### src/rtl/code_loader_pkg.sv
// Shared types and constants for the J1 code-memory boot loader.
// State encoding, frame sync byte and register widths.
package code_loader_pkg;

  typedef enum logic [2:0] {
    S_SYNC,
    S_LEN_LO,
    S_LEN_HI,
    S_DATA_LO,
    S_DATA_HI,
    S_CSUM,
    S_DONE,
    S_ERROR
  } state_e;

  localparam logic [7:0] SYNC_BYTE = 8'hA5;
  localparam int LEN_W  = 16;
  localparam int CSUM_W = 8;

endpackage

### src/rtl/code_loader.sv
// Boot loader: framed byte stream -> 16-bit code RAM writes, holds the
// J1 in reset until a checksum-verified image is in place.
// Ports: clock/resetq, rx_data/rx_valid/rx_ready byte link, start reload
// request, mem_we/mem_address/mem_data RAM write port, cpu_resetq,
// done and error status.
module code_loader
  import code_loader_pkg::*;
#(
  parameter int size       = 'h2000,
  parameter int addr_width = $clog2(size),
  parameter int data_width = 16
) (
  input  logic                  clock,
  input  logic                  resetq,
  input  logic [7:0]            rx_data,
  input  logic                  rx_valid,
  output logic                  rx_ready,
  input  logic                  start,
  output logic                  mem_we,
  output logic [addr_width-1:0] mem_address,
  output logic [data_width-1:0] mem_data,
  output logic                  cpu_resetq,
  output logic                  done,
  output logic                  error
);

  state_e                state_q, state_d;
  logic [LEN_W-1:0]      len_q, len_d;
  logic [addr_width-1:0] idx_q, idx_d;
  logic [CSUM_W-1:0]     csum_q, csum_d;
  logic [7:0]            lo_q, lo_d;
  logic                  we_q, we_d;
  logic [addr_width-1:0] addr_q, addr_d;
  logic [data_width-1:0] data_q, data_d;

  logic             accept;
  logic [LEN_W-1:0] len_new;
  logic             last_word;

  assign accept  = rx_valid && rx_ready;
  assign len_new = {rx_data, len_q[7:0]};
  // Length is range-checked before DATA, so N-1 fits the index width.
  assign last_word =
    (idx_q == addr_width'(len_q - LEN_W'(1)));

  always_comb begin
    state_d = state_q;
    len_d   = len_q;
    idx_d   = idx_q;
    csum_d  = csum_q;
    lo_d    = lo_q;
    we_d    = 1'b0;
    addr_d  = addr_q;
    data_d  = data_q;
    unique case (state_q)
      S_SYNC: begin
        if (accept && rx_data == SYNC_BYTE) begin
          state_d = S_LEN_LO;
          idx_d   = '0;
          csum_d  = '0;
        end
      end
      S_LEN_LO: begin
        if (accept) begin
          len_d[7:0] = rx_data;
          state_d    = S_LEN_HI;
        end
      end
      S_LEN_HI: begin
        if (accept) begin
          len_d = len_new;
          if (len_new == '0 || 32'(len_new) > size)
            state_d = S_ERROR;
          else
            state_d = S_DATA_LO;
        end
      end
      S_DATA_LO: begin
        if (accept) begin
          lo_d    = rx_data;
          csum_d  = csum_q + rx_data;
          state_d = S_DATA_HI;
        end
      end
      S_DATA_HI: begin
        if (accept) begin
          csum_d = csum_q + rx_data;
          we_d   = 1'b1;
          addr_d = idx_q;
          data_d = {rx_data, lo_q};
          if (last_word) begin
            state_d = S_CSUM;
          end else begin
            idx_d   = idx_q + 1'b1;
            state_d = S_DATA_LO;
          end
        end
      end
      S_CSUM: begin
        if (accept)
          state_d = (rx_data == csum_q) ? S_DONE : S_ERROR;
      end
      S_DONE, S_ERROR: begin
        if (start) state_d = S_SYNC;
      end
      default: state_d = S_SYNC;
    endcase
  end

  always_ff @(posedge clock or negedge resetq) begin
    if (!resetq) begin
      state_q <= S_SYNC;
      len_q   <= '0;
      idx_q   <= '0;
      csum_q  <= '0;
      lo_q    <= '0;
      we_q    <= 1'b0;
      addr_q  <= '0;
      data_q  <= '0;
    end else begin
      state_q <= state_d;
      len_q   <= len_d;
      idx_q   <= idx_d;
      csum_q  <= csum_d;
      lo_q    <= lo_d;
      we_q    <= we_d;
      addr_q  <= addr_d;
      data_q  <= data_d;
    end
  end

  assign mem_we      = we_q;
  assign mem_address = addr_q;
  assign mem_data    = data_q;
  assign rx_ready    = !(state_q == S_DONE || state_q == S_ERROR);
  assign done        = (state_q == S_DONE);
  assign error       = (state_q == S_ERROR);
  assign cpu_resetq  = (state_q == S_DONE);

endmodule

### config.mk
export PLATFORM = asap7
export DESIGN_NAME = code_loader
export DESIGN_NICKNAME = d
export VERILOG_FILES = /design/src/rtl/code_loader_pkg.sv /design/src/rtl/code_loader.sv
export SDC_FILE = /design/constraint.sdc
export NUM_CORES = 1
export LEC_CHECK = 0
export BUFFER_PORTS_ARGS = -buffer_cell BUFx2_ASAP7_75t_R
export CORE_MARGIN = 3
export CORE_UTILIZATION = 35
export CORNER = BC
export DETAILED_ROUTE_END_ITERATION = 6
export PLACE_DENSITY_LB_ADDON = 0.1
export SETUP_SLACK_MARGIN = 40.0
export SYNTH_ARGS = -nofsm -noshare
export SYNTH_HDL_FRONTEND = slang
export SYNTH_SLANG_ARGS = --single-unit
export TNS_END_PERCENT = 10
### constraint.sdc
# times in ps, capacitances in fF
create_clock -name clock -period 340 [get_ports clock]
set_clock_uncertainty 15 [all_clocks]
set_input_delay 17 -clock clock [delete_from_list [all_inputs] [get_ports clock]]
set_output_delay 17 -clock clock [all_outputs]
set_load 10 [all_outputs]
; Yosys cells after proc, flatten, opt, wreduce, memory -nomap -nowiden
; Index checks and enable logic that the tools add are counted.
[classes]
addsub = 3
mul = 0
div_mod_pow = 0
order_cmp = 1
n_eq_ne = 19
shift = 0
mux = 22
n_bitwise = 1
n_reduce_logical = 18
[op_table]
columns = operator, n
row1 = $mux W13, 3
row2 = $pmux W8 S2, 2
row3 = $mux W3, 9
row4 = $pmux W13 S2, 1
row5 = $mux W8, 3
row6 = $pmux W3 S7, 1
row7 = $gt A16 B14 Y1 const B, 1
row8 = $logic_not A16 Y1, 1
row9 = $ne A2 B2 Y1 const B, 8
row10 = $add A13 B1 Y13 const B, 1
row11 = $eq A13 B13 Y1, 1
row12 = $sub A13 B1 Y13 const B, 1
row13 = $eq A3 B3 Y1 const B, 4
row14 = $add A8 B8 Y8, 1
row15 = $eq A8 B8 Y1, 1
row16 = $eq A8 B8 Y1 const B, 1
row17 = $reduce_and A7 Y1, 1
row18 = $eq A3 B2 Y1 const B, 2
row19 = $reduce_and A2 Y1, 3
row20 = $reduce_and A3 Y1, 2
row21 = $reduce_and A4 Y1, 1
row22 = $reduce_bool A2 Y1, 2
row23 = $reduce_or A2 Y1, 2
row24 = $eq A3 B1 Y1 const B, 1
row25 = other kinds (7), 11
[word_totals]
regBits = 75
latchBits = 0
ramBits = 0
rom_bits = 0
inputBits = 12
output_inout_bits = 34
mem_count = 0

; Logic depth before layout (Yosys ltp)
; Gate-level depths: netlist of run 1.
[logic_depth]
depth_word = 7
depth_mapped = 11
mapped_depth_nobuf = 10

; Worst setup path after synthesis of run 1
; Ideal clock, no wire load.
[synth_timing]
path_type = reg2reg
startpoint = register len_q[0]
endpoint = register idx_q[1]
setup_time_ps = 14.8
t_arrival_ps = 270.0
t_required_ps = 310.2
slack_ps = 40.2
stages_incl_launch_ff = 11
n_path_buf = 3
synth_period_minus_slack_ps = 299.8
path_cell_list = DFFASRHQNx1 -> BUFx6f -> AND4x2 -> BUFx6f -> AND4x2 -> XNOR2x2 -> OR4x2 -> OR5x1 -> BUFx6f -> NAND3x1 -> AO32x2
[synth_via]
elab_chain_cells = 4
[synth_rtl]
columns = item, line_no
row1 = "start, declared", code_loader.sv:28  ; logic [LEN_W-1:0] len_q, len_d;
row2 = "start signal, assigned", code_loader.sv:122  ; len_q <= len_d;
row3 = $sub A13 B1 Y13, code_loader.sv:44  ; (idx_q == addr_width'(len_q - LEN_W'(1)));
row4 = $eq A13 B13 Y1, code_loader.sv:44
row5 = $ne A2 B2 Y1 (no line), --
row6 = $reduce_and A4 Y1 (no line), --
row7 = "end signal, assigned", code_loader.sv:123  ; idx_q <= idx_d;
row8 = "end, declared", code_loader.sv:29  ; logic [addr_width-1:0] idx_q, idx_d;
; No other way between the ends.
; A chain may end at the register's enable or synchronous reset.

; Worst setup path in the final report of run 1
[layout_timing]
startpoint = register len_q[2]
endpoint = register idx_q[4]
; Same word-level chain as after synthesis.

==> out/results.txt, run 1 <==
DR WL M3 = 713 microns
Detailed Routing Iterations Pass 1 = 4
Cell count after synthesis = 472
Ports = 46
Yosys top cell area share = 42.50%
Critical Setup Path Class = reg2reg
Crit end category = flip-flop
Clock Latency Late Sink = 48 ps
Drt wl/cell = 2.095 microns
Most numerous cell in the Yosys netlist = DFFASRHQNx1
DRC viols = 0
Setup TNS = 0 ps
Final Wtd Congestion = 0.5199
Commonest cells in the netlist = DFFASRHQNx1 (75), INVx1 (59), AO21x1 (55)
Leakage = 0.04154 uW
Worst slew margin = 42.70%
Achievable Freq = 3.347 GHz
Die area = 393.0 sq um
Post-Syn Area = 66.89 sq um
Drt initial violations = 81
Initial core utilization = 35.98%
Hold_sp = rx_data[2]
CP required = 359 ps
Area delta synth->final = 19.09%
Global-route wire length before repair = 2380 microns
P per Cell Area = 26330 mW/mm^2
Slew at the pin closest to its max-slew limit = 183.4 ps
Overall Global Routing Usage = 4.754%
H-tree Lvls = 3
Fin. max-slew vios = 0
Outcome = finished clean
Tmin final = 298.8 ps
Root buf cell = BUFx4
Fin area = 79.67 sq um
Top FF cell, synth = DFFASRHQNx1
Final WL = 1527 microns
Critical Path Source = len_q[2]
Number of distinct library cells after synthesis = 42
Vias in the first global route = 4332
FFs w/ async S/R, synth = 100.0%
M4 wire len = 117 microns
RSZ-0062 raised after global routing = true
IO Port Bufs = 45
Grt ovf = 0
Clk buf depth = 2
HPWL Detailed = 1084 microns
CTS buffer count = 9
Fin nets = 640
Crit-path max FO = 8
Inserted Diodes = 0
Final hold vios = 0
M2 WL = 654 microns
PnR worst setup slack = 41.20 ps
Worst r2r src = len_q[2]
Pre-CTS WS = 11.17 ps
Maximum VDD drop = 4.316 mV
Clock Pin Slew Worst Setup and Hold Paths = 18 ps
Synth area leader = DFFASRHQNx1
Synthesized area per cell = 0.1417 sq um
Share of cells above drive strength 1 = 35.93%
Synth warn = 1
Antenna-violating nets left = 0
Rows = 50
Register area share after synthesis = 42.50%
Pwr Total = 2097 uW
Core area = 185.9 sq um
CP arrival = 318 ps
Die Y = 19.82 microns
CTS tree = built
Final setup viols = 0
Startpoint Class = flip-flop
Placed Area = 74.55 sq um
Synth area leaders = DFFASRHQNx1 (43%), AO21x1 (7.2%), XNOR2x2 (5.0%)
Sink Count = 75
Die width = 19.82 microns
Final Cycle Share = 87.88%
MaxCap Viol Count = 0
Via density per instance = 6.447
Vias = 4700
Synthesis-stage register bit count = 75
HP Class = in2reg
Pin count of the biggest net entering global routing = 54
[metrics by stage]
| step | util, % | cells | hold WS (ps) |
|---|---|---|---|
| after floorplan | - | 546 | -14.90 |
| after global placement | 40.10 | 670 | 26.19 |
| after detailed placement | 40.10 | 670 | 27.19 |
| after CTS | 42.72 | 726 | 0.1677 |
| after global routing | 42.85 | 729 | 1.262 |
| final | 42.85 | 729 | 2.284 |
[final timing paths]
kind,end,slack [ps],depth (start not counted)
max,idx_q[4],41,7
min,mem_data[10],2,4
max reg2reg,idx_q[4],41,7
min reg2reg,csum_q[5],30,1
max in group asynchronous,lo_q[0],243,7
min in group asynchronous,idx_q[8],8,6
[state kept, by name, indices dropped and copies added, names as in the netlist]
register	cells
mem_data	16
idx_q	13
len_q	13
mem_address	13
csum_q	8
lo_q	8
state_q	3
mem_we	1
[logic make-up after synthesis]
family                     Yosys count  synth area share (%)
DFF                                 75                 42.50
adders and majority gates            5                 1.308
buffers and inverters               93                 8.348
AOI/OAI and AO/OA                  112                 17.92
and+or+nand+nor                    157                 22.89
other                                1               0.06539
xor gates and xnor gates            29                 6.975
[layout make-up]
cell class                      count  area, sq um
Fill cell                        1020        106.2
Multi-Input combinational cell    303        32.85
Sequential cell                    75        28.43
Timing Repair Buffer              101        7.888
Tie cell                           75        3.281
Tap cell                          100        2.916
Inverter                           60        2.639
Clock buffer                       12        1.400
Clock inverter                      3       0.2624
[timing repair]
action | 4_1_cts | 5_1_grt
pin swaps | 3 | 0
cloned | 0 | 0
setup buffers | 10 | 2
hold buffers | 31 | 1
resized for setup | 1 | 0
endpoints found under the setup margin | 15 | 17
endpoints found under the hold margin | 110 | 1
[critical path, cell delays in order (launching register included)]
cell and delay, ps:
DFFASRHQNx1 45, AND4x2 36, AND5x1 32, XNOR2x2 26
OR4x2 32, OR5x2 57, NAND3x1 15, AO32x2 23
[routing by layer]
metal | share of wire (%) | GRT usage, % | up-vias
M7 | 0 | 0 | -
M6 | 0 | 0 | 0
M5 | 2.8 | 1.357 | 0
M4 | 7.7 | 1.564 | 34
M3 | 47 | 9.001 | 198
M2 | 43 | 11.22 | 2687
M1 | - | - | 1781
[report_power, final]
part,internal [uW],switching (uW),total [uW],leakage [uW]
clock network,106,122,228,0.00130
logic,528,696,1220,0.0315
registers,542,104,646,0.00872
[cell usage in the layout, fill, tap and decap left out, types with 3 or more instances in the layout]
cell type     n
OR3x1         3
OR4x1         5
OR2x2         7
AND4x2        3
TIEHIx1      75
AND5x1        4
XOR2x2        7
BUFx4         9
NAND3x1       7
AND4x1        5
AO32x2        5
OAI21x1       6
BUFx6f        3
AND2x2       23
AND3x1       18
OA211x2       3
AOI211x1      7
AOI21x1       3
NAND2x1      34
INVx1        59
NOR2x1       32
BUFx3        21
BUFx2        78
AO21x1       55
FAx1          3
OA21x2       26
NOR3x1        5
OR4x2         4
XNOR2x2      21
DFFASRHQNx1  75
Note: power is estimated with default switching activity, not from simulation.
==> run 2, diff against run 1 <==
Clock period 340 ps to 260 ps, I/O delays scaled along.
==> run 2 against run 1 <==
Compared with the run above:
- the run now ends with negative setup slack unresolved
- final area up 3.8%
- sequential power up 28%
- setup slack worse by 63 ps
- worst hold slack worse by 0.47 ps
- via count up 0.74%
- fmax up 6.0%
- total power up 34%
- global-route usage up 0.13 points
- utilization up 1.6 points
- critical path type unchanged
==> out/results.txt, run 2 (synthesis results as in run 1) <==
RSZ-0062 raised after global routing = true
Final WL = 1583 microns (+3.7%)
Overall Global Routing Usage = 4.888% (+0.13 points)
Drt initial violations = 121 (+49%)
HP Class = in2reg
Core area = 185.9 sq um (unchanged)
WHS Endpoint = state_q[1]
MaxCap Viol Count = 0 (unchanged)
Share of cells above drive strength 1 = 38.99% (+3.1 points)
P per Cell Area = 34120 mW/mm^2 (+30%)
RR Endpoint = idx_q[2]
Failing checks = negative setup slack
HPWL Detailed = 1166 microns (+7.5%)
Critical Setup Path Class = reg2reg
Worst slew margin = 68.03% (+25 points)
Clock Latency Late Sink = 49 ps (about the same)
H-tree Lvls = 3 (unchanged)
Placed Area = 78.19 sq um (+4.9%)
Hold_sp = rx_valid
Area delta synth->final = 23.56%
Drt wl/cell = 2.099 microns (+0.23%)
Startpoint Class = flip-flop
Achievable Freq = 3.546 GHz (+6.0%)
M4 usage = 1.823% (+0.26 points)
Final setup viols = 14 (+14)
Flop-to-flop setup slack = -22 ps (-63 ps)
Via density per instance = 6.280 (-2.6%)
Final Wtd Congestion = 0.5208 (+0.17%)
CTS tree = built
CP required = 280 ps (-79 ps)
Fin area = 82.65 sq um (+3.8%)
DRC viols = 0 (unchanged)
Pre-CTS WS = -17.23 ps (-28.40 ps)
Final hold vios = 0 (unchanged)
Clk buf depth = 2 (unchanged)
M3 usage in global routing = 9.304% (+0.30 points)
Sink Count = 75 (unchanged)
Inserted Diodes = 0 (unchanged)
Fin. max-slew vios = 0 (unchanged)
Maximum VDD drop = 6.247 mV (+45%)
Pin count of the biggest net entering global routing = 28 (-48%)
Worst r2r src = len_q[3]
Die Y = 19.82 microns (unchanged)
Ports = 46 (unchanged)
Hold path depth = 5 (+1)
Leakage = 0.04518 uW (+8.8%)
Rows = 50 (unchanged)
Global Route M2 Usage = 11.34% (+0.12 points)
Global-route wire length before repair = 2412 microns (+1.3%)
Initial core utilization = 35.98% (unchanged)
Setup TNS = -169.8 ps (-169.8 ps)
Fin nets = 664 (+3.8%)
Tmin final = 282.0 ps (-16.82 ps)
IO Port Bufs = 45 (unchanged)
PnR worst setup slack = -21.98 ps (-63.18 ps)
CP arrival = 302 ps (-16 ps)
Final core utilization = 44.46% (+1.6 points)
Die area = 393.0 sq um (unchanged)
Antenna-violating nets left = 0 (unchanged)
Busiest grt layer = M2
Grt ovf = 0 (unchanged)
Slew at the pin closest to its max-slew limit = 102.3 ps (-81.05 ps)
Max reg flops = 16 (unchanged)
Worst Reg2Reg Path Length in Cells = 8 (+1)
Crit end category = flip-flop
Detailed Routing Iterations Pass 1 = 4 (unchanged)
Most frequent cells in the layout = DFFASRHQNx1 (75), TIEHIx1 (75), BUFx2 (70)
Vias in the first global route = 4395 (+1.5%)
Pwr Total = 2820 uW (+34%)
Vias = 4735 (+0.74%)
Clock Pin Slew Worst Setup and Hold Paths = 19 ps (about the same)
Outcome = finished, violations left
Final Cycle Share = 108.5% (+21 points)
CTS buffer count = 9 (unchanged)
Root buf cell = BUFx4
Die width = 19.82 microns (unchanged)
Crit-path max FO = 8 (unchanged)
==> run 2: per-stage QoR <==
stage | std cells | hold slack [ps]
2_1_floorplan | 546 | -18.90
3_3_place_gp | 709 | 15.61
3_5_place_dp | 709 | 15.77
4_1_cts | 753 | 0.6720
5_1_grt | 754 | 0.7962
6_report | 754 | 1.815
==> run 2: where the power goes <==
group | total [uW] | internal, uW | switching (uW)
Clock | 295 | 126 | 170
Sequential | 830 | 707 | 123
Combinational | 1690 | 750 | 945
==> run 2: per-layer routing <==
metal | routed length, microns | vias to the layer above
M3 | 740 | 181
M1 | - | 1830
M6 | 0 | 0
M4 | 137 | 39
M2 | 658 | 2685
M7 | 0 | -
M5 | 46 | 0
==> run 2: how the worst max path moves through the flow <==
stage / from / slack [ps] / to / cells past startpoint
after floorplan: len_q[0] / -36 / idx_q[1] / 10
after global placement: len_q[3] / -15 / idx_q[2] / 9
after detailed placement: len_q[1] / -17 / idx_q[1] / 9
after CTS: len_q[3] / -21 / idx_q[1] / 9
after global routing: len_q[1] / -26 / idx_q[2] / 8
final: len_q[3] / -22 / idx_q[2] / 8
==> run 2: area by class of cell <==
class | instances | area, sq um
tap | 100 | 2.916
sequential | 75 | 28.43
fill | 980 | 103.2
tie | 75 | 3.281
timing repair buffer | 125 | 10.60
clock inverter | 5 | 0.4228
clock buffer | 11 | 1.225
inverter | 60 | 2.712
multi-input combinational | 303 | 33.07
==> run 2: timing repair <==
action / in CTS / in global routing
endpoints found under the hold margin: 62 / 0
setup buffers: 0 / 1
hold buffers: 28 / 0
gates resized for setup: 6 / 14
endpoints found under the setup margin: 56 / 62
pin swaps: 3 / 14
==> run 2: critical path, cell delays in order (launching register included) <==
cell and delay [ps]:
DFFASRHQNx1 45, AND4x2 33, AND5x1 32, XNOR2x2 26, OR4x2 33, OR5x1 32, BUFx6f 18, NAND3x1 10
AO32x2 22
